This design was run with a modified .lib file in place of the original IHP SG13G2 PDK's. Gate delays, capacitances and power were changed (see the excerpt below), so these are not the results of the original IHP SG13G2. The PDK's .lef, .gds and wire RC files are unchanged.

[config.mk]
export PLATFORM = ihp-sg13g2
export DESIGN_NAME = tick_blinker
export DESIGN_NICKNAME = d
export VERILOG_FILES = /design/src/rtl/tick_blinker_pkg.sv /design/src/rtl/blink_timer.sv /design/src/rtl/tick_blinker.sv
export SDC_FILE = /design/constraint.sdc
export NUM_CORES = 1
export LEC_CHECK = 0
export ABC_CLOCK_PERIOD_IN_PS = 1500
export BUFFER_PORTS_ARGS = -buffer_cell sg13g2_buf_2
export CAP_MARGIN = 20
export CORE_MARGIN = 17
export CORE_UTILIZATION = 25
export CTS_BUF_LIST = sg13g2_buf_4 sg13g2_buf_8 sg13g2_buf_16
export DETAILED_ROUTE_END_ITERATION = 8
export LIB_FILES = /design/modified/sg13g2_stdcell_typ_1p20V_25C.lib
export PLACE_DENSITY = 0.38
export SKIP_LAST_GASP = 1
export SYNTH_ARGS = -nofsm -noshare
export SYNTH_HDL_FRONTEND = slang
export SYNTH_HIERARCHICAL = 1
export SYNTH_SLANG_ARGS = --single-unit
[constraint.sdc]
create_clock -name clk -period 1.5 [get_ports clk]
set_clock_uncertainty 0.15 [all_clocks]
set_input_delay 0.075 -clock clk [delete_from_list [all_inputs] [get_ports clk]]
set_output_delay 0.075 -clock clk [all_outputs]
set_load 0.01 [all_outputs]
[src/rtl/tick_blinker_pkg.sv]
// ---------------------------------------------------------------------------
// tick_blinker_pkg
// Shared type for the tick blinker: the FSM state encoding.
//   IDLE : nothing in progress, LED dark
//   ON   : LED lit for a fixed number of cycles
//   GAP  : mandatory dark gap after every blink
// ---------------------------------------------------------------------------
package tick_blinker_pkg;

    typedef enum logic [1:0] {
        IDLE = 2'd0,
        ON   = 2'd1,
        GAP  = 2'd2
    } state_t;

endpackage

[src/rtl/blink_timer.sv]
// ---------------------------------------------------------------------------
// blink_timer
// Loadable down-counter with a zero flag, used to time ON and GAP phases.
// Ports:
//   clk        in   system clock
//   rst_n      in   asynchronous active-low reset (count -> 0)
//   i_load     in   load i_load_val this cycle (has priority over i_en)
//   i_load_val in   W-bit value to load
//   i_en       in   decrement by one this cycle (stops at zero)
//   o_zero     out  1 when the current count is zero
// ---------------------------------------------------------------------------
module blink_timer #(
    parameter int W = 22
) (
    input  logic         clk,
    input  logic         rst_n,
    input  logic         i_load,
    input  logic [W-1:0] i_load_val,
    input  logic         i_en,
    output logic         o_zero
);

    localparam logic [W-1:0] ONE = W'(1);

    logic [W-1:0] r_count;

    always_ff @(posedge clk or negedge rst_n) begin
        if (!rst_n) begin
            r_count <= '0;
        end else if (i_load) begin
            r_count <= i_load_val;
        end else if (i_en && (r_count != '0)) begin
            r_count <= r_count - ONE;
        end
    end

    assign o_zero = (r_count == '0);

endmodule

[src/rtl/tick_blinker.sv]
// ---------------------------------------------------------------------------
// tick_blinker
// Turns single-cycle event ticks into visible LED blinks: each event gives
// one ON pulse of 2^N_ON cycles followed by a dark gap of 2^N_OFF cycles.
// Events that arrive while a blink/gap is running are queued in a
// saturating pending counter (max 2^P-1); overflowing events are dropped.
// Ports:
//   clk       in   system clock
//   rst_n     in   asynchronous active-low reset
//   req_tick  in   single-cycle event request
//   led       out  1 = LED lit (state ON)
//   busy      out  1 whenever state != IDLE
//   pending   out  number of queued, not-yet-started blinks
//   dropped   out  one-cycle pulse when a request is lost to saturation
//   dbg_state out  current FSM state (state_t encoding) for observation
// Handshake: req_tick is a fire-and-forget single-cycle strobe; there is no
// ready. A request is either started, queued, or flagged on dropped in the
// same cycle it is presented.
// ---------------------------------------------------------------------------
module tick_blinker
    import tick_blinker_pkg::*;
#(
    parameter int N_ON  = 22,
    parameter int N_OFF = 22,
    parameter int P     = 4
) (
    input  logic         clk,
    input  logic         rst_n,
    input  logic         req_tick,
    output logic         led,
    output logic         busy,
    output logic [P-1:0] pending,
    output logic         dropped,
    output logic [1:0]   dbg_state
);

    localparam int TW = (N_ON > N_OFF) ? N_ON : N_OFF;

    // Load values are all-ones of the phase width; the phase lasts
    // load+1 cycles because the state exits on the cycle the timer reads 0.
    localparam logic [TW-1:0] ON_LOAD  = TW'({N_ON{1'b1}});
    localparam logic [TW-1:0] OFF_LOAD = TW'({N_OFF{1'b1}});
    localparam logic [P-1:0]  P_MAX    = {P{1'b1}};
    localparam logic [P-1:0]  P_ONE    = P'(1);

    state_t         r_state;
    logic [P-1:0]   r_pending;

    logic           w_zero;
    logic           w_gap_end;
    logic           w_consume;
    logic           w_inc;
    logic           w_dec;
    logic           w_load;
    logic [TW-1:0]  w_load_val;
    logic           w_timer_en;

    // A GAP ending with work (queued or arriving right now) chains straight
    // into the next ON without visiting IDLE.
    assign w_gap_end = (r_state == GAP) && w_zero;
    assign w_consume = w_gap_end && ((r_pending != '0) || req_tick);

    // A request arriving together with a consume cancels the decrement:
    // either it is the event being started, or it refills the freed slot.
    assign w_inc = req_tick && (r_state != IDLE);
    assign w_dec = w_consume;

    assign w_timer_en = (r_state == ON) || (r_state == GAP);

    always_comb begin
        w_load     = 1'b0;
        w_load_val = '0;
        case (r_state)
            IDLE: begin
                if (req_tick) begin
                    w_load     = 1'b1;
                    w_load_val = ON_LOAD;
                end
            end
            ON: begin
                if (w_zero) begin
                    w_load     = 1'b1;
                    w_load_val = OFF_LOAD;
                end
            end
            GAP: begin
                if (w_consume) begin
                    w_load     = 1'b1;
                    w_load_val = ON_LOAD;
                end
            end
            default: begin
                w_load     = 1'b0;
                w_load_val = '0;
            end
        endcase
    end

    blink_timer #(
        .W (TW)
    ) u_timer (
        .clk        (clk),
        .rst_n      (rst_n),
        .i_load     (w_load),
        .i_load_val (w_load_val),
        .i_en       (w_timer_en),
        .o_zero     (w_zero)
    );

    always_ff @(posedge clk or negedge rst_n) begin
        if (!rst_n) begin
            r_state   <= IDLE;
            r_pending <= '0;
        end else begin
            case (r_state)
                IDLE: begin
                    if (req_tick) begin
                        r_state <= ON;
                    end
                end
                ON: begin
                    if (w_zero) begin
                        r_state <= GAP;
                    end
                end
                GAP: begin
                    if (w_consume) begin
                        r_state <= ON;
                    end else if (w_zero) begin
                        r_state <= IDLE;
                    end
                end
                default: begin
                    r_state <= IDLE;
                end
            endcase

            case ({w_inc, w_dec})
                2'b10: begin
                    if (r_pending != P_MAX) begin
                        r_pending <= r_pending + P_ONE;
                    end
                end
                2'b01: begin
                    r_pending <= r_pending - P_ONE;
                end
                default: begin
                    r_pending <= r_pending;
                end
            endcase
        end
    end

    assign led       = (r_state == ON);
    assign busy      = (r_state != IDLE);
    assign pending   = r_pending;
    assign dropped   = w_inc && !w_dec && (r_pending == P_MAX);
    assign dbg_state = r_state;

endmodule

[ihp-sg13g2_excerpts/config.mk]
# Excerpt of ihp-sg13g2/config.mk
# The design's config.mk overrides what is set with ?=.
export DONT_USE_CELLS += \
sg13g2_lgcp_1 \
sg13g2_sighold \
sg13g2_slgcp_1 \
sg13g2_dfrbp_2
export CORE_MARGIN ?= 17.5
export PLACE_DENSITY ?= 0.65
export MIN_ROUTING_LAYER    ?= Metal2
export MAX_ROUTING_LAYER    ?= Metal5
[ihp-sg13g2_excerpts/tech.lef]
# Excerpt of ihp-sg13g2/lef/sg13g2_tech.lef
LAYER Metal1
  TYPE ROUTING ;
  DIRECTION HORIZONTAL ;
  PITCH 0.42 ;
  WIDTH 0.16 ;
END Metal1
LAYER Metal2
  TYPE ROUTING ;
  DIRECTION VERTICAL ;
  PITCH 0.48 ;
  WIDTH 0.20 ;
END Metal2
LAYER Metal3
  TYPE ROUTING ;
  DIRECTION HORIZONTAL ;
  PITCH 0.42 ;
  WIDTH 0.20 ;
END Metal3
LAYER Metal4
  TYPE ROUTING ;
  DIRECTION VERTICAL ;
  PITCH 0.48 ;
  WIDTH 0.20 ;
END Metal4
LAYER Metal5
  TYPE ROUTING ;
  DIRECTION HORIZONTAL ;
  PITCH 0.42 ;
  WIDTH 0.20 ;
END Metal5
# Excerpt of ihp-sg13g2/lef/sg13g2_stdcell.lef
SITE CoreSite
  CLASS CORE ;
  SIZE 0.48 BY 3.78 ;
END CoreSite
[ihp-sg13g2_excerpts/setRC.tcl]
# Excerpt of ihp-sg13g2/setRC.tcl
# kohm/um and pF/um, for estimates until the routed wires are extracted.
set_layer_rc -layer Metal2 -resistance 2.53519E-03 -capacitance 1.69121E-04
set_layer_rc -layer Metal3 -resistance 1.54329E-03 -capacitance 1.82832E-04
set_layer_rc -layer Metal4 -resistance 6.31424E-04 -capacitance 1.66454E-04
set_layer_rc -layer Metal5 -resistance 6.84051E-04 -capacitance 8.57431E-05
set_wire_rc -signal -resistance 2.07259E-03 -capacitance 1.73072E-04
set_wire_rc -clock -resistance 2.48603E-03 -capacitance 1.44812E-04
[ihp-sg13g2_excerpts/modified/cells.lib]
/* Modified .lib (not the original IHP SG13G2 values) */
/* An excerpt, not the whole library; the values are the modified ones that the flow read. It holds,
   for a selection of cell families, the type with the most instances after synthesis of run 1. It
   also covers part of the worst setup path after synthesis of run 1. Delay tables are given for
   some arcs of that path, cut to the rows and columns near its slews and loads. Of an arc's
   conditions, only those that set its delay on the path are kept. Further tables are examples, with
   their first few index points only. Other cells, attributes and tables are omitted. */
/* /design/modified/sg13g2_stdcell_typ_1p20V_25C.lib (modified) */
library (sg13g2_stdcell_typ_1p20V_25C) {
  delay_model : table_lookup;
  capacitive_load_unit (1,pf);
  leakage_power_unit : "1pW";
  time_unit : "1ns";
  voltage_unit : "1V";
  nom_voltage : 1.2;
  power_lut_template (POWER_7x7ds1) {
    variable_1 : input_transition_time;
    variable_2 : total_output_net_capacitance;
  }
  lu_table_template (TIMING_DELAY_7x7ds1) {
    variable_1 : input_net_transition;
    variable_2 : total_output_net_capacitance;
  }
  power_lut_template (passive_POWER_7x1ds1) {
    variable_1 : input_transition_time;
  }
  cell (sg13g2_a21oi_1) {
    area : 9.072;
    cell_leakage_power : 214.072;
    pin (Y) {
      direction : "output";
      function : "!((A1*A2)+B1)";
      max_capacitance : 0.3;
      timing () {
        related_pin : "A1";
        timing_sense : negative_unate;
        timing_type : combinational;
        cell_rise (TIMING_DELAY_7x7ds1) {
          index_1 ("0.0186, 0.0966");
          index_2 ("0.001, 0.0234");
          values ( \
            "0.0328371, 0.125092", \
            "0.0508535, 0.147813" \
          );
        }
      }
    }
    pin (A1) {
      direction : "input";
      capacitance : 0.00232072;
    }
    pin (A2) {
      direction : "input";
      capacitance : 0.00234811;
    }
    pin (B1) {
      direction : "input";
      capacitance : 0.00221628;
    }
  }
  cell (sg13g2_and2_1) {
    area : 9.072;
    cell_leakage_power : 172.013;
    pin (X) {
      direction : "output";
      function : "(A*B)";
      max_capacitance : 0.3;
    }
    pin (A) {
      direction : "input";
      capacitance : 0.0019832;
    }
    pin (B) {
      direction : "input";
      capacitance : 0.00197817;
    }
  }
  cell (sg13g2_and4_1) {
    area : 14.5152;
    pin (X) {
      direction : "output";
      function : "(A*B*C*D)";
      max_capacitance : 0.3;
      timing () {
        related_pin : "D";
        timing_sense : positive_unate;
        timing_type : combinational;
        cell_rise (TIMING_DELAY_7x7ds1) {
          index_1 ("0.0966, 0.174");
          index_2 ("0.001, 0.0234");
          values ( \
            "0.150857, 0.225763", \
            "0.169332, 0.24518" \
          );
        }
      }
    }
    pin (A) {
      direction : "input";
      capacitance : 0.00184842;
    }
    pin (B) {
      direction : "input";
      capacitance : 0.00194672;
    }
    pin (C) {
      direction : "input";
      capacitance : 0.00194313;
    }
    pin (D) {
      direction : "input";
      capacitance : 0.00194934;
    }
  }
  cell (sg13g2_buf_1) {
    area : 7.2576;
    cell_leakage_power : 134.587;
    pin (X) {
      direction : "output";
      function : "A";
      max_capacitance : 0.3;
      timing () {
        related_pin : "A";
        timing_sense : positive_unate;
        timing_type : combinational;
        cell_rise (TIMING_DELAY_7x7ds1) {
          index_1 ("0.0186, 0.0966, 0.174, 0.3294, 0.6408, 1.263");
          index_2 ("0.001, 0.0234, 0.039, 0.0648");
          values ( \
            "0.0263415, 0.061117, 0.0842122, 0.122334", \
            "0.0439764, 0.0790908, 0.102224, 0.140286", \
            "0.0550076, 0.0905129, 0.113602, 0.151728", \
            "0.0704412, 0.107433, 0.130479, 0.168432", \
            "0.0911897, 0.131974, 0.154822, 0.192728", \
            "0.119123, 0.167041, 0.189848, 0.227451" \
          );
        }
      }
    }
    pin (A) {
      direction : "input";
      capacitance : 0.00165227;
    }
  }
  cell (sg13g2_dfrbpq_1) {
    area : 48.9888;
    cell_leakage_power : 1010.82;
    pin (Q) {
      direction : "output";
      function : "IQ";
      max_capacitance : 0.3;
      timing () {
        related_pin : "CLK";
        timing_sense : non_unate;
        timing_type : rising_edge;
        cell_fall (TIMING_DELAY_7x7ds1) {
          index_1 ("0.0186, 0.0966, 0.174");
          index_2 ("0.001, 0.0234");
          values ( \
            "0.0833139, 0.112924", \
            "0.103623, 0.133301", \
            "0.117276, 0.146938" \
          );
        }
      }
    }
    pin (CLK) {
      direction : "input";
      capacitance : 0.00240962;
      internal_power () {
        rise_power (passive_POWER_7x1ds1) {
          index_1 ("0.0186, 0.0966, 0.174");
          values ( \
            "0.0110468, 0.0106605, 0.0106869" \
          );
        }
      }
    }
    pin (D) {
      direction : "input";
      capacitance : 0.00123507;
    }
    pin (RESET_B) {
      direction : "input";
      capacitance : 0.00442539;
    }
    ff (IQ,IQN) {
      clear : "RESET_B'";
      clocked_on : "CLK";
      next_state : "D";
    }
  }
  cell (sg13g2_inv_1) {
    area : 5.4432;
    cell_leakage_power : 58.593;
    pin (Y) {
      direction : "output";
      function : "!(A)";
      max_capacitance : 0.3;
      timing () {
        related_pin : "A";
        timing_sense : negative_unate;
        timing_type : combinational;
        cell_fall (TIMING_DELAY_7x7ds1) {
          index_1 ("0.0186, 0.0966, 0.174");
          index_2 ("0.001, 0.0234");
          values ( \
            "0.0161059, 0.05844", \
            "0.0321442, 0.0954585", \
            "0.0408295, 0.123035" \
          );
        }
      }
    }
    pin (A) {
      direction : "input";
      capacitance : 0.00240866;
    }
  }
  cell (sg13g2_mux2_1) {
    area : 18.144;
    cell_leakage_power : 312.851;
    pin (X) {
      direction : "output";
      function : "(!S*A0)+(S*A1)";
      max_capacitance : 0.3;
      timing () {
        related_pin : "A0";
        timing_sense : positive_unate;
        timing_type : combinational;
        cell_rise (TIMING_DELAY_7x7ds1) {
          index_1 ("0.0186, 0.0966, 0.174");
          index_2 ("0.001, 0.0234");
          values ( \
            "0.0606548, 0.114873", \
            "0.08792, 0.142394", \
            "0.106474, 0.161633" \
          );
        }
      }
      internal_power () {
        related_pin : "S";
        rise_power (POWER_7x7ds1) {
          index_1 ("0.0186, 0.0966");
          index_2 ("0.001, 0.0234");
          values ( \
            "0.00998445, 0.0104031", \
            "0.00988397, 0.0102814" \
          );
        }
      }
    }
    pin (A0) {
      direction : "input";
      capacitance : 0.00289177;
    }
    pin (A1) {
      direction : "input";
      capacitance : 0.00299999;
    }
    pin (S) {
      direction : "input";
      capacitance : 0.00525232;
    }
  }
  cell (sg13g2_nand2_1) {
    area : 7.2576;
    cell_leakage_power : 113.744;
    pin (Y) {
      direction : "output";
      function : "!(A*B)";
      max_capacitance : 0.3;
      timing () {
        related_pin : "A";
        timing_sense : negative_unate;
        timing_type : combinational;
        cell_fall (TIMING_DELAY_7x7ds1) {
          index_1 ("0.0186, 0.0966");
          index_2 ("0.001, 0.0234, 0.039");
          values ( \
            "0.023215, 0.0955893, 0.14467", \
            "0.040757, 0.127511, 0.177236" \
          );
        }
      }
    }
    pin (A) {
      direction : "input";
      capacitance : 0.00225103;
    }
    pin (B) {
      direction : "input";
      capacitance : 0.00232293;
    }
  }
  cell (sg13g2_nor2_1) {
    area : 7.2576;
    cell_leakage_power : 97.0205;
    pin (Y) {
      direction : "output";
      function : "!(A+B)";
      max_capacitance : 0.3;
    }
    pin (A) {
      direction : "input";
      capacitance : 0.00264539;
    }
    pin (B) {
      direction : "input";
      capacitance : 0.00253958;
    }
  }
  cell (sg13g2_nor4_2) {
    area : 21.7728;
    pin (Y) {
      direction : "output";
      function : "!(A+B+C+D)";
      max_capacitance : 0.6;
      timing () {
        related_pin : "A";
        timing_sense : negative_unate;
        timing_type : combinational;
        cell_rise (TIMING_DELAY_7x7ds1) {
          index_1 ("0.0186, 0.0966, 0.174");
          index_2 ("0.001, 0.0468");
          values ( \
            "0.0711706, 0.247113", \
            "0.0874624, 0.263757", \
            "0.098121, 0.276259" \
          );
        }
      }
    }
    pin (A) {
      direction : "input";
      capacitance : 0.00501023;
    }
    pin (B) {
      direction : "input";
      capacitance : 0.00497393;
    }
    pin (C) {
      direction : "input";
      capacitance : 0.00493469;
    }
    pin (D) {
      direction : "input";
      capacitance : 0.00481455;
    }
  }
  cell (sg13g2_o21ai_1) {
    area : 9.072;
    cell_leakage_power : 183.628;
    pin (Y) {
      direction : "output";
      function : "!((A1+A2)*B1)";
      max_capacitance : 0.3;
      timing () {
        related_pin : "B1";
        timing_sense : negative_unate;
        timing_type : combinational;
        when : "(!A1 * A2)";
        cell_rise (TIMING_DELAY_7x7ds1) {
          index_1 ("0.0186, 0.0966");
          index_2 ("0.001, 0.0234");
          values ( \
            "0.0199206, 0.0789359", \
            "0.0379939, 0.111915" \
          );
        }
      }
      internal_power () {
        related_pin : "B1";
        rise_power (POWER_7x7ds1) {
          index_1 ("0.0186, 0.0966, 0.174");
          index_2 ("0.001, 0.0234, 0.039");
          values ( \
            "0.00308979, 0.00402677, 0.00401286", \
            "0.00280998, 0.00359615, 0.00366724", \
            "0.0030805, 0.00333223, 0.003581" \
          );
        }
      }
    }
    pin (A1) {
      direction : "input";
      capacitance : 0.0032704;
    }
    pin (A2) {
      direction : "input";
      capacitance : 0.00324038;
    }
    pin (B1) {
      direction : "input";
      capacitance : 0.00311334;
    }
  }
  cell (sg13g2_or2_1) {
    area : 9.072;
    cell_leakage_power : 216.003;
    pin (X) {
      direction : "output";
      function : "(A+B)";
      max_capacitance : 0.3;
      timing () {
        related_pin : "A";
        timing_sense : positive_unate;
        timing_type : combinational;
        cell_rise (TIMING_DELAY_7x7ds1) {
          index_1 ("0.0186, 0.0966");
          index_2 ("0.001, 0.0234, 0.039");
          values ( \
            "0.0501664, 0.108883, 0.147539", \
            "0.0832421, 0.142425, 0.181127" \
          );
        }
      }
    }
    pin (A) {
      direction : "input";
      capacitance : 0.00170344;
    }
    pin (B) {
      direction : "input";
      capacitance : 0.00158501;
    }
  }
  cell (sg13g2_xnor2_1) {
    area : 14.5152;
    cell_leakage_power : 186.976;
    pin (Y) {
      direction : "output";
      function : "!(A^B)";
      max_capacitance : 0.3;
      timing () {
        related_pin : "A";
        timing_sense : non_unate;
        timing_type : combinational;
        cell_rise (TIMING_DELAY_7x7ds1) {
          index_1 ("0.0186, 0.0966, 0.174");
          index_2 ("0.001, 0.0234, 0.039");
          values ( \
            "0.0326377, 0.111849, 0.165808", \
            "0.0491627, 0.13115, 0.185327", \
            "0.0594283, 0.14782, 0.202466" \
          );
        }
      }
    }
    pin (A) {
      direction : "input";
      capacitance : 0.004385;
    }
    pin (B) {
      direction : "input";
      capacitance : 0.00396888;
    }
  }
}
# results with the modified .lib
Yosys cells after proc, flatten, opt, wreduce, memory -nomap -nowiden
Index checks and enable logic that the tools add are counted.
{"block": "op_classes", "addsub": 3, "n_eq_ne": 10, "mux": 17, "reduce_logical": 18}
{"cell": "22-bit two-way mux", "n": 5}
{"cell": "22-bit one-hot mux with 3 select lines", "n": 1}
{"cell": "22-bit zero test", "n": 1}
{"cell": "22-bit nonzero test", "n": 1}
{"cell": "22-bit by 1-bit subtractor with 22-bit output (second input constant)", "n": 1}
{"cell": "2-bit two-way mux", "n": 4}
{"cell": "4-bit one-hot mux with 2 select lines", "n": 1}
{"cell": "1-bit logical AND", "n": 6}
{"cell": "2-bit one-hot mux with 3 select lines", "n": 1}
{"cell": "2-bit nonzero test", "n": 3}
{"cell": "4-bit by 1-bit adder with 4-bit output (second input constant)", "n": 1}
{"cell": "2-bit by 1-bit == test with 1-bit output (second input constant)", "n": 2}
{"cell": "2-bit == test (second input constant)", "n": 2}
{"cell": "4-bit == test (second input constant)", "n": 1}
{"cell": "4-bit two-way mux", "n": 1}
{"cell": "2-bit inequality test (second input constant)", "n": 2}
{"cell": "4-bit inequality test (second input constant)", "n": 1}
{"cell": "4-bit nonzero test", "n": 1}
{"cell": "4-bit by 1-bit subtractor with 4-bit output (second input constant)", "n": 1}
{"cell": "1-bit two-way mux", "n": 3}
{"cell": "3-bit inequality test (second input constant)", "n": 1}
{"cell": "1-bit one-hot mux with 3 select lines", "n": 1}
{"cell": "3-bit AND reduction", "n": 1}
{"cell": "2-bit zero test", "n": 1}
{"cell": "4 further kinds", "n": 5}
{"block": "word_totals", "ff_bits": 28, "out_inout_bits": 9, "elab_cells": 51}

Logic depth before layout (Yosys ltp)
Gate-level depths: netlist of run 1.
{"block": "logic_depth", "word_depth": 6, "ltp_mapped": 11, "depth_no_buf": 9}

By module
Netlist of run 1, hierarchy kept.
{"module": "blink_timer", "instances": 1, "cells_per_inst": 154, "area_each_um2": 2407.7, "seq_area_each_um2": 1077.8}
{"module": "tick_blinker", "instances": 1, "cells_per_inst": 54, "area_each_um2": 820.1, "seq_area_each_um2": 293.9}

Worst setup path before layout of run 1
No wires, ideal clock.
{"block": "synth_path", "path_kind": "reg2reg", "from": "reg u_timer.r_count[0]", "to": "reg u_timer.r_count[4]", "arrival_time_ns": 1.255, "t_required_ns": 1.284, "setup_slack_ns": 0.030, "stages_incl_launch_ff": 11, "n_path_buf": 3, "synth_period_minus_slack_ns": 1.470, "path_cell_list": "dfrbpq_1 -> nor4_2 -> and4_1 -> and2_2 -> inv_1 -> o21ai_1 -> buf_1 -> buf_1 -> buf_1 -> nand2_1 -> o21ai_1"}
{"block": "synth_via", "elab_chain_len": 6, "word_cells_on_any_way": 15}
{"item": "start, declared", "line_no": "blink_timer.sv:25", "source": "logic [W-1:0] r_count;"}
{"item": "start signal, assigned", "line_no": "blink_timer.sv:31", "source": "r_count <= i_load_val;"}
{"item": "start signal, assigned", "line_no": "blink_timer.sv:33", "source": "r_count <= r_count - ONE;"}
{"item": "22-bit zero test (*)", "line_no": "blink_timer.sv:37", "source": "assign o_zero = (r_count == '0);"}
{"item": "via w_zero", "line_no": "tick_blinker.sv:49", "source": "logic w_zero;"}
{"item": "1-bit logical AND", "line_no": "tick_blinker.sv:60", "source": "assign w_gap_end = (r_state == GAP) && w_zero;"}
{"item": "1-bit logical AND", "line_no": "tick_blinker.sv:61", "source": "assign w_consume = w_gap_end && ((r_pending != '0) || req_tick);"}
{"item": "1-bit two-way mux", "line_no": "tick_blinker.sv:87", "source": "if (w_consume) begin"}
{"item": "1-bit one-hot mux with 3 select lines (*)", "line_no": "tick_blinker.sv:73", "source": "case (r_state)"}
{"item": "via w_load", "line_no": "tick_blinker.sv:54", "source": "logic w_load;"}
{"item": "22-bit two-way mux / 2-bit nonzero test (equally long branches)"}
The timed path passes the listed nets; every way through them passes the cells marked *. The select of a mux whose other input is x is not followed.
A chain may end at the register's enable or synchronous reset.

Final worst setup path of run 1
{"block": "layout_path", "from": "reg u_timer.r_count[8]", "to": "reg u_timer.r_count[11]"}
Same word-level chain as after synthesis.

Use of the excerpt's cells after synthesis of run 1
{"cell": "dfrbpq_1", "n": 28, "total_area_um2": 1371.7}
{"cell": "o21ai_1", "n": 22, "total_area_um2": 199.6}
{"cell": "nand2_1", "n": 19, "total_area_um2": 137.9}
{"cell": "a21oi_1", "n": 13, "total_area_um2": 117.9}
{"cell": "nor2_1", "n": 13, "total_area_um2": 94.3}
{"cell": "inv_1", "n": 12, "total_area_um2": 65.3}
{"cell": "xnor2_1", "n": 10, "total_area_um2": 145.2}
{"cell": "mux2_1", "n": 9, "total_area_um2": 163.3}
{"cell": "buf_1", "n": 7, "total_area_um2": 50.8}
{"cell": "or2_1", "n": 5, "total_area_um2": 45.4}
{"cell": "nor4_2", "n": 4, "total_area_um2": 87.1}
{"cell": "and2_1", "n": 4, "total_area_um2": 36.3}
{"cell": "and4_1", "n": 1, "total_area_um2": 14.5}
{"cell": "types not in the excerpt (19)", "n": 61, "total_area_um2": 698.5}
{"cell": "all cells", "n": 208, "total_area_um2": 3227.7}

Slew, load and delay along the worst setup path after synthesis of run 1
No wires, ideal clock.
{"block": "synth_path_start", "path_kind": "reg2reg", "launch_clk_at_ns": 0.0000}
{"cell": "dfrbpq_1", "pins": "CLK to Q", "edges": "rise to fall", "in_slew_ns": 0.0000, "load_cap_pF": 0.0156, "arc_delay_ns": 0.0977, "out_arrival_ns": 0.0977}
{"cell": "nor4_2", "pins": "A to Y", "edges": "fall to rise", "in_slew_ns": 0.0304, "load_cap_pF": 0.0140, "arc_delay_ns": 0.1236, "out_arrival_ns": 0.2214}
{"cell": "and4_1", "pins": "D to X", "edges": "rise to rise", "in_slew_ns": 0.1138, "load_cap_pF": 0.0092, "arc_delay_ns": 0.1824, "out_arrival_ns": 0.4038}
{"cell": "and2_2", "pins": "B to X", "edges": "rise to rise", "in_slew_ns": 0.0565, "load_cap_pF": 0.0207, "arc_delay_ns": 0.1227, "out_arrival_ns": 0.5265}
{"cell": "inv_1", "pins": "A to Y", "edges": "rise to fall", "in_slew_ns": 0.0540, "load_cap_pF": 0.0084, "arc_delay_ns": 0.0405, "out_arrival_ns": 0.5670}
{"cell": "o21ai_1", "pins": "A1 to Y", "edges": "fall to rise", "in_slew_ns": 0.0310, "load_cap_pF": 0.0563, "arc_delay_ns": 0.3459, "out_arrival_ns": 0.9129}
{"cell": "buf_1", "pins": "A to X", "edges": "rise to rise", "in_slew_ns": 0.4371, "load_cap_pF": 0.0209, "arc_delay_ns": 0.1116, "out_arrival_ns": 1.0244}
{"cell": "buf_1", "pins": "A to X", "edges": "rise to rise", "in_slew_ns": 0.0524, "load_cap_pF": 0.0304, "arc_delay_ns": 0.0792, "out_arrival_ns": 1.1037}
{"cell": "buf_1", "pins": "A to X", "edges": "rise to rise", "in_slew_ns": 0.0699, "load_cap_pF": 0.0278, "arc_delay_ns": 0.0795, "out_arrival_ns": 1.1832}
{"cell": "nand2_1", "pins": "A to Y", "edges": "rise to fall", "in_slew_ns": 0.0645, "load_cap_pF": 0.0030, "arc_delay_ns": 0.0408, "out_arrival_ns": 1.2240}
{"cell": "o21ai_1", "pins": "B1 to Y", "edges": "fall to rise", "in_slew_ns": 0.0612, "load_cap_pF": 0.0012, "arc_delay_ns": 0.0305, "out_arrival_ns": 1.2545}
{"block": "synth_capture", "arrival_time_ns": 1.2545, "t_required_ns": 1.2841, "setup_slack_ns": 0.0296}

# results with the modified .lib
==> results.txt, run 1 <==
count of final max-slew check failures -> 0
most used cell, CP -> buf_1
VDD IR max -> 5.77 mV
Core ar. -> 12,400 µm²
static leakage -> 631 nW
max-fanout violation count -> 0
Area Growth Syn to Fin -> 7.53%
flops & latches, synth -> 28
post-synthesis cell area -> 3230 µm²
Detailed Route Iter0 Violations -> 105
number of diodes -> 0
Die Y -> 148 µm
post-route ant nets -> 0
slew at the pin with the worst max-slew slack -> 0.183 ns
row count -> 29
Crit. Startpoint -> u_timer/r_count[8]$_DFFE_PN0P_
gr usage total -> 3.78%
post-DP HPWL -> 4210 µm
routed vias -> 1,512
Die X-Extent -> 148 µm
clock sink total -> 28
vias in the first global route -> 1,557
clock latency on the worst-skew pair -> 0.10 ns
relative slew slack -> 92.7%
Die Footprint -> 21,800 µm²
register area share after synthesis -> 42.5%
Critical-path top delay cell -> and3_2
drt drc -> 0
critical path depth -> 11
clock tree root driver cell -> buf_4
post-CTS setup buffers -> 0
Arr. time, crit path -> 1.19 ns
Non-Filler Instances -> 238
Initial Util -> 26.0%
most area-hungry cell type in the Yosys netlist -> dfrbpq_1
Max Clock Freq -> 765 MHz
CTS tree -> built
layout cell share with drive strength beyond 1 -> 11.3%
drt pass-1 iters -> 4
H-tree depth -> 2
reg-to-reg endpoint -> u_timer/r_count[11]$_DFFE_PN0P_
crit end category -> flop
XOR/XNOR Fraction of Synth Area -> 4.50%
Final Power -> 1.35 mW
combinational family with the most area after synthesis -> simple AND/OR/NAND/NOR gates
max incr delay on CP -> 0.19 ns
Synth Flop Type -> dfrbpq_1
final hold viol count -> 0
first-pass GRT wire length -> 9420 µm
Nets -> 243
Tapcells -> 0
post-layout util -> 28.0%
type of the worst min-delay path -> reg -> reg
Compound-Gate Fraction of Synth Area -> 14.7%
Worst setup SP type -> flop
crit-path cells -> nor4_2 > and3_2 > and2_2 > and2_1 > a21oi_2 > o21ai_1 > buf_1 > buf_1 > nand2b_1 > a21o_1 > nand3_1
YS warnings -> 4
pwr/cell area -> 388 nW/µm²
WP buf/inv -> 2
syn avg cell area -> 15.5 µm²
# IOs -> 12
crit path to -> u_timer/r_count[11]$_DFFE_PN0P_
Worst Reg-to-Reg Cells -> 11
outcome -> finished clean
Top delay family on crit path -> simple AND/OR/NAND/NOR gates
final setup fails -> 0
Simple-Gate Fraction of Synth Area -> 27.9%
vias per cell -> 6.35
Synth top area share -> 42.5%
Synth Instances -> 208
mux cell area share after synthesis -> 5.06%
Crit Reg-Reg Startpoint -> u_timer/r_count[8]$_DFFE_PN0P_
fin crit period -> 1.31 ns
CP Data Required Time -> 1.38 ns
CP Class -> reg -> reg
crit-path max FO -> 8
drt total wl -> 5530 µm
Max-Cap Viols -> 0
final setup TNS -> 0 ns
DP Cell Count -> 232
clk buf depth -> 2
Distinct cells, synth -> 32
Syn Nets -> 211
GR Overflow Total -> 0
post-cts repair resize count -> 0
wire per inst -> 23.3 µm
clock transition at the registers of the reported paths -> 0.03 ns
cts bufs inserted -> 5
Final Cycle Share -> 87.1%
top post-synthesis cells by count -> 28 x dfrbpq_1, 22 x o21ai_1, 19 x nand2_1
unrepaired setup endpoints after global routing -> no
r2r setup slk -> 0.19 ns
initial antenna violation count -> 0
Synth area leaders -> dfrbpq_1 42%, o21ai_1 6.2%, mux2_1 5.1%, xnor2_1 4.5%, nand2_1 4.3%
I/O Buffers -> 11
most common cell in the netlist -> dfrbpq_1
pin count of the biggest net entering global routing -> 9
Final Wtd Congestion -> 0.446
[worst min-delay path: cells and delay by family (launching register included)]
kind | cells | cell delay, ns
AO/OA/AOI/OAI | 2 | 0.06
flip-flops | 1 | 0.09
[layout by cell type (no fill, tap or decap), types with 2 or more instances in the layout]
master / count
dfrbpq_1: 28
o21ai_1: 22
buf_1: 22
nand2_1: 19
a21oi_1: 13
nor2_1: 13
inv_1: 12
buf_2: 11
xnor2_1: 10
mux2_1: 9
nand2b_1: 8
nand3_1: 8
nor3_1: 7
nor4_1: 7
or2_1: 5
a21o_1: 5
buf_4: 5
and2_1: 4
nor2b_1: 4
nor4_2: 4
a221oi_1: 3
or3_1: 3
or4_1: 2
a21oi_2: 2
and3_2: 2
a22oi_1: 2
nand4_1: 2
[how the worst min path moves through the flow]
stage,from,endpoint,slack (ns),depth (start not counted)
floorplan,rst_n,dbg_state[0]$_DFFE_PN0P_,-0.02,0
global placement,rst_n,u_timer/r_count[11]$_DFFE_PN0P_,0.02,1
detailed placement,u_timer/r_count[13]$_DFFE_PN0P_,u_timer/r_count[13]$_DFFE_PN0P_,0.02,2
CTS,req_tick,dbg_state[0]$_DFFE_PN0P_,0.01,5
global route,u_timer/r_count[13]$_DFFE_PN0P_,u_timer/r_count[13]$_DFFE_PN0P_,0.03,2
finish,u_timer/r_count[13]$_DFFE_PN0P_,u_timer/r_count[13]$_DFFE_PN0P_,0.02,2
[sequential cells by signal, indices dropped and copies added (netlist names)]
| register | flops |
|---|---|
| pending | 4 |
| dbg_state | 2 |
| u_timer/r_count | 22 |
[routing by layer]
metal   vias to the layer above  global-route usage [%]  wire length [µm]
Metal3                       15                    6.55              2600
Metal5                        -                       0                 0
Metal2                      682                    8.79              2860
Metal1                      815                       -                 -
Metal4                        0                       0                70
[timing repair]
action,CTS,global route
endpoints found under the setup margin,0,0
hold buffers,1,0
hold endpoints to repair,2,0
[cells by family after synthesis]
logic type,count (synthesis)
simple gates,93
compound gates,47
flops,28
buf+inv,21
xor+xnor,10
mux,9
[final cells by class]
type | count | area (µm²)
Timing Repair Buffer | 34 | 276
Sequential cell | 28 | 1370
Clock buffer | 5 | 72.6
Inverter | 12 | 65.3
Fill cell | 853 | 8950
Multi-Input combinational cell | 159 | 1690
[power by group]
| group | switching [mW] | total, mW | internal [mW] |
|---|---|---|---|
| clock network | 0.152 | 0.343 | 0.190 |
| registers | 0.00644 | 0.938 | 0.931 |
| logic | 0.0335 | 0.0654 | 0.0319 |
[metrics by stage]
step / cell area, µm² / setup WS [ns] / hold slack [ns]
floorplan: 3230 / 0.0296 / -0.0226
global placement: 3380 / 0.178 / 0.0173
detailed placement: 3380 / 0.170 / 0.0171
CTS: 3470 / 0.161 / 0.0143
global route: 3470 / 0.0410 / 0.0279
finish: 3470 / 0.194 / 0.0207
(Power assumes the default switching activity.)
==> run 2: changes to the inputs <==
CORE_ASPECT_RATIO = 0.5   (was unset)
# results with the modified .lib
==> run 2 against run 1 <==
Sequential power about the same. Sequential cell count unchanged. Clock-buffer cell count unchanged. Highest routed layer unchanged. Utilization increased by 0.99 points. Final cell count decreased by 0.84%. Critical endpoint is now u_timer/r_count[2]$_DFFE_PN0P_.
==> results.txt, run 2 (same netlist as run 1, synthesis figures left out) <==
outcome -> finished clean
DR WL Metal4 -> 32 µm
Register Area -> 1370 µm²
drt total wl -> 5410 µm
Post-Place Worst Slack -> 0.155 ns
CTS tree -> built
Final Wtd Congestion -> 0.459
final hold viol count -> 0
initial antenna violation count -> 0
Die Footprint -> 22,300 µm²
layout cell share with drive strength beyond 1 -> 12.7%
filler cell count -> 831
Detailed Route Iter0 Violations -> 49
# IOs -> 12
multi-input logic area -> 1690 µm²
I/O Buffers -> 11
post-cts repair resize count -> 0
H-tree depth -> 2
smallest setup slack after layout -> 0.165 ns
clock sink total -> 28
clk buf depth -> 2
vias per cell -> 6.16
CP Class -> reg -> reg
vias in the first global route -> 1,518
wire per inst -> 22.9 µm
hold endpoint -> u_timer/r_count[13]$_DFFE_PN0P_
post-DP HPWL -> 4300 µm
final setup fails -> 0
crit-path max FO -> 8
WL Metal3 -> 2640 µm
most common cell after layout, fill and taps aside -> dfrbpq_1
Core ar. -> 12,100 µm²
Nets -> 241
min-delay src -> u_timer/r_count[13]$_DFFE_PN0P_
clock latency on the worst-skew pair -> 0.07 ns
relative slew slack -> 91.0%
Die Y -> 114 µm
r2r setup slk -> 0.17 ns
Max Clock Freq -> 749 MHz
pwr/cell area -> 441 nW/µm²
fin crit period -> 1.33 ns
Tapcells -> 0
pin count of the biggest net entering global routing -> 9
design area -> 3510 µm²
Top reg by flops -> u_timer/r_count
reg-to-reg endpoint -> u_timer/r_count[2]$_DFFE_PN0P_
Largest register FFs -> 22
static leakage -> 610 nW
routed vias -> 1,453
Worst setup SP type -> flop
final setup TNS -> 0 ns
GR Overflow Total -> 0
Crit Reg-Reg Startpoint -> u_timer/r_count[18]$_DFFE_PN0P_
Hold Path Cell Cnt -> 2
Worst Reg-to-Reg Cells -> 10
clock tree root driver cell -> buf_8
max-fanout violation count -> 0
Initial Util -> 26.6%
gr usage total -> 3.62%
placed inst area -> 3370 µm²
VDD IR max -> 4.68 mV
number of diodes -> 0
type of the worst min-delay path -> reg -> reg
Crit. Startpoint -> u_timer/r_count[18]$_DFFE_PN0P_
post-CTS setup buffers -> 0
unrepaired setup endpoints after global routing -> no
drt pass-1 iters -> 4
drt drc -> 0
CP Data Required Time -> 1.35 ns
row count -> 20
most frequent cells in the layout -> 28 x dfrbpq_1, 22 x o21ai_1, 19 x nand2_1
clock transition at the registers of the reported paths -> 0.02 ns
crit end category -> flop
Max-Cap Viols -> 0
Arr. time, crit path -> 1.19 ns
first-pass GRT wire length -> 9260 µm
Die X-Extent -> 195 µm
count of final max-slew check failures -> 0
slew at the pin with the worst max-slew slack -> 0.225 ns
Metal2 wire length -> 2740 µm
post-route ant nets -> 0
Final Cycle Share -> 89.0%
cts bufs inserted -> 5
Area Growth Syn to Fin -> 8.66%
## run 2: cell types whose count changed in the layout (fill, tap and decap cells not counted)
cell   previous run  this run
buf_4             5         0
buf_1            22        17
buf_2            11        14
buf_8             0         5
## run 2: how the worst max path moves through the flow
stage	endpoint	slack, ns	cells after the start
detailed placement	u_timer/r_count[2]$_DFFE_PN0P_	0.15	10
CTS	u_timer/r_count[2]$_DFFE_PN0P_	0.15	10
floorplan	u_timer/r_count[4]$_DFFE_PN0P_	0.03	10
global route	u_timer/r_count[1]$_DFFE_PN0P_	0.02	10
global placement	u_timer/r_count[2]$_DFFE_PN0P_	0.19	10
finish	u_timer/r_count[2]$_DFFE_PN0P_	0.17	10
## run 2: cell type report
cell class	instances	area share, %
Clock buffer	5	3.36
Inverter	12	1.86
Multi-Input combinational cell	159	48.1
Sequential cell	28	39.1
Timing Repair Buffer	32	7.60
## run 2: routing by layer
metal	global-route usage, %	vias to the layer above	part of all wire, %
Metal5	0	-	0
Metal2	8.50	635	51
Metal4	0	0	0.59
Metal3	6.29	8	49
Metal1	-	810	-
## run 2: critical path: stages (launching register included)
cell,delay [ns]
dfrbpq_1,0.10
nor4_1,0.13
and4_1,0.19
and2_2,0.14
inv_1,0.05
o21ai_1,0.20
buf_1,0.11
buf_2,0.06
buf_1,0.07
nand2_1,0.05
o21ai_1,0.03
## run 2: metrics by stage
stage | hold WS, ns | util (%) | std cells | power (mW)
after detailed placement | 0.0240 | 27.8 | 230 | 1.01
after CTS | 0.0272 | 28.9 | 236 | 1.56
final | 0.0264 | 28.9 | 236 | 1.55
after global placement | 0.0228 | 27.8 | 230 | 1.01
after floorplan | -0.0226 | - | 208 | 1.01
after global routing | 0.0361 | 28.9 | 236 | 1.60
## run 2: repair_timing
| action | CTS | global route |
|---|---|---|
| hold buffers | 1 | 0 |
| setup endpoints to repair | 0 | 0 |
| hold endpoints to repair | 6 | 0 |
## run 2: power breakdown
part / switching (mW) / total (mW) / internal [mW]
registers: 0.00606 / 0.939 / 0.933
logic: 0.0320 / 0.0633 / 0.0313
clock network: 0.165 / 0.544 / 0.378
total: 0.203 / 1.55 / 1.34
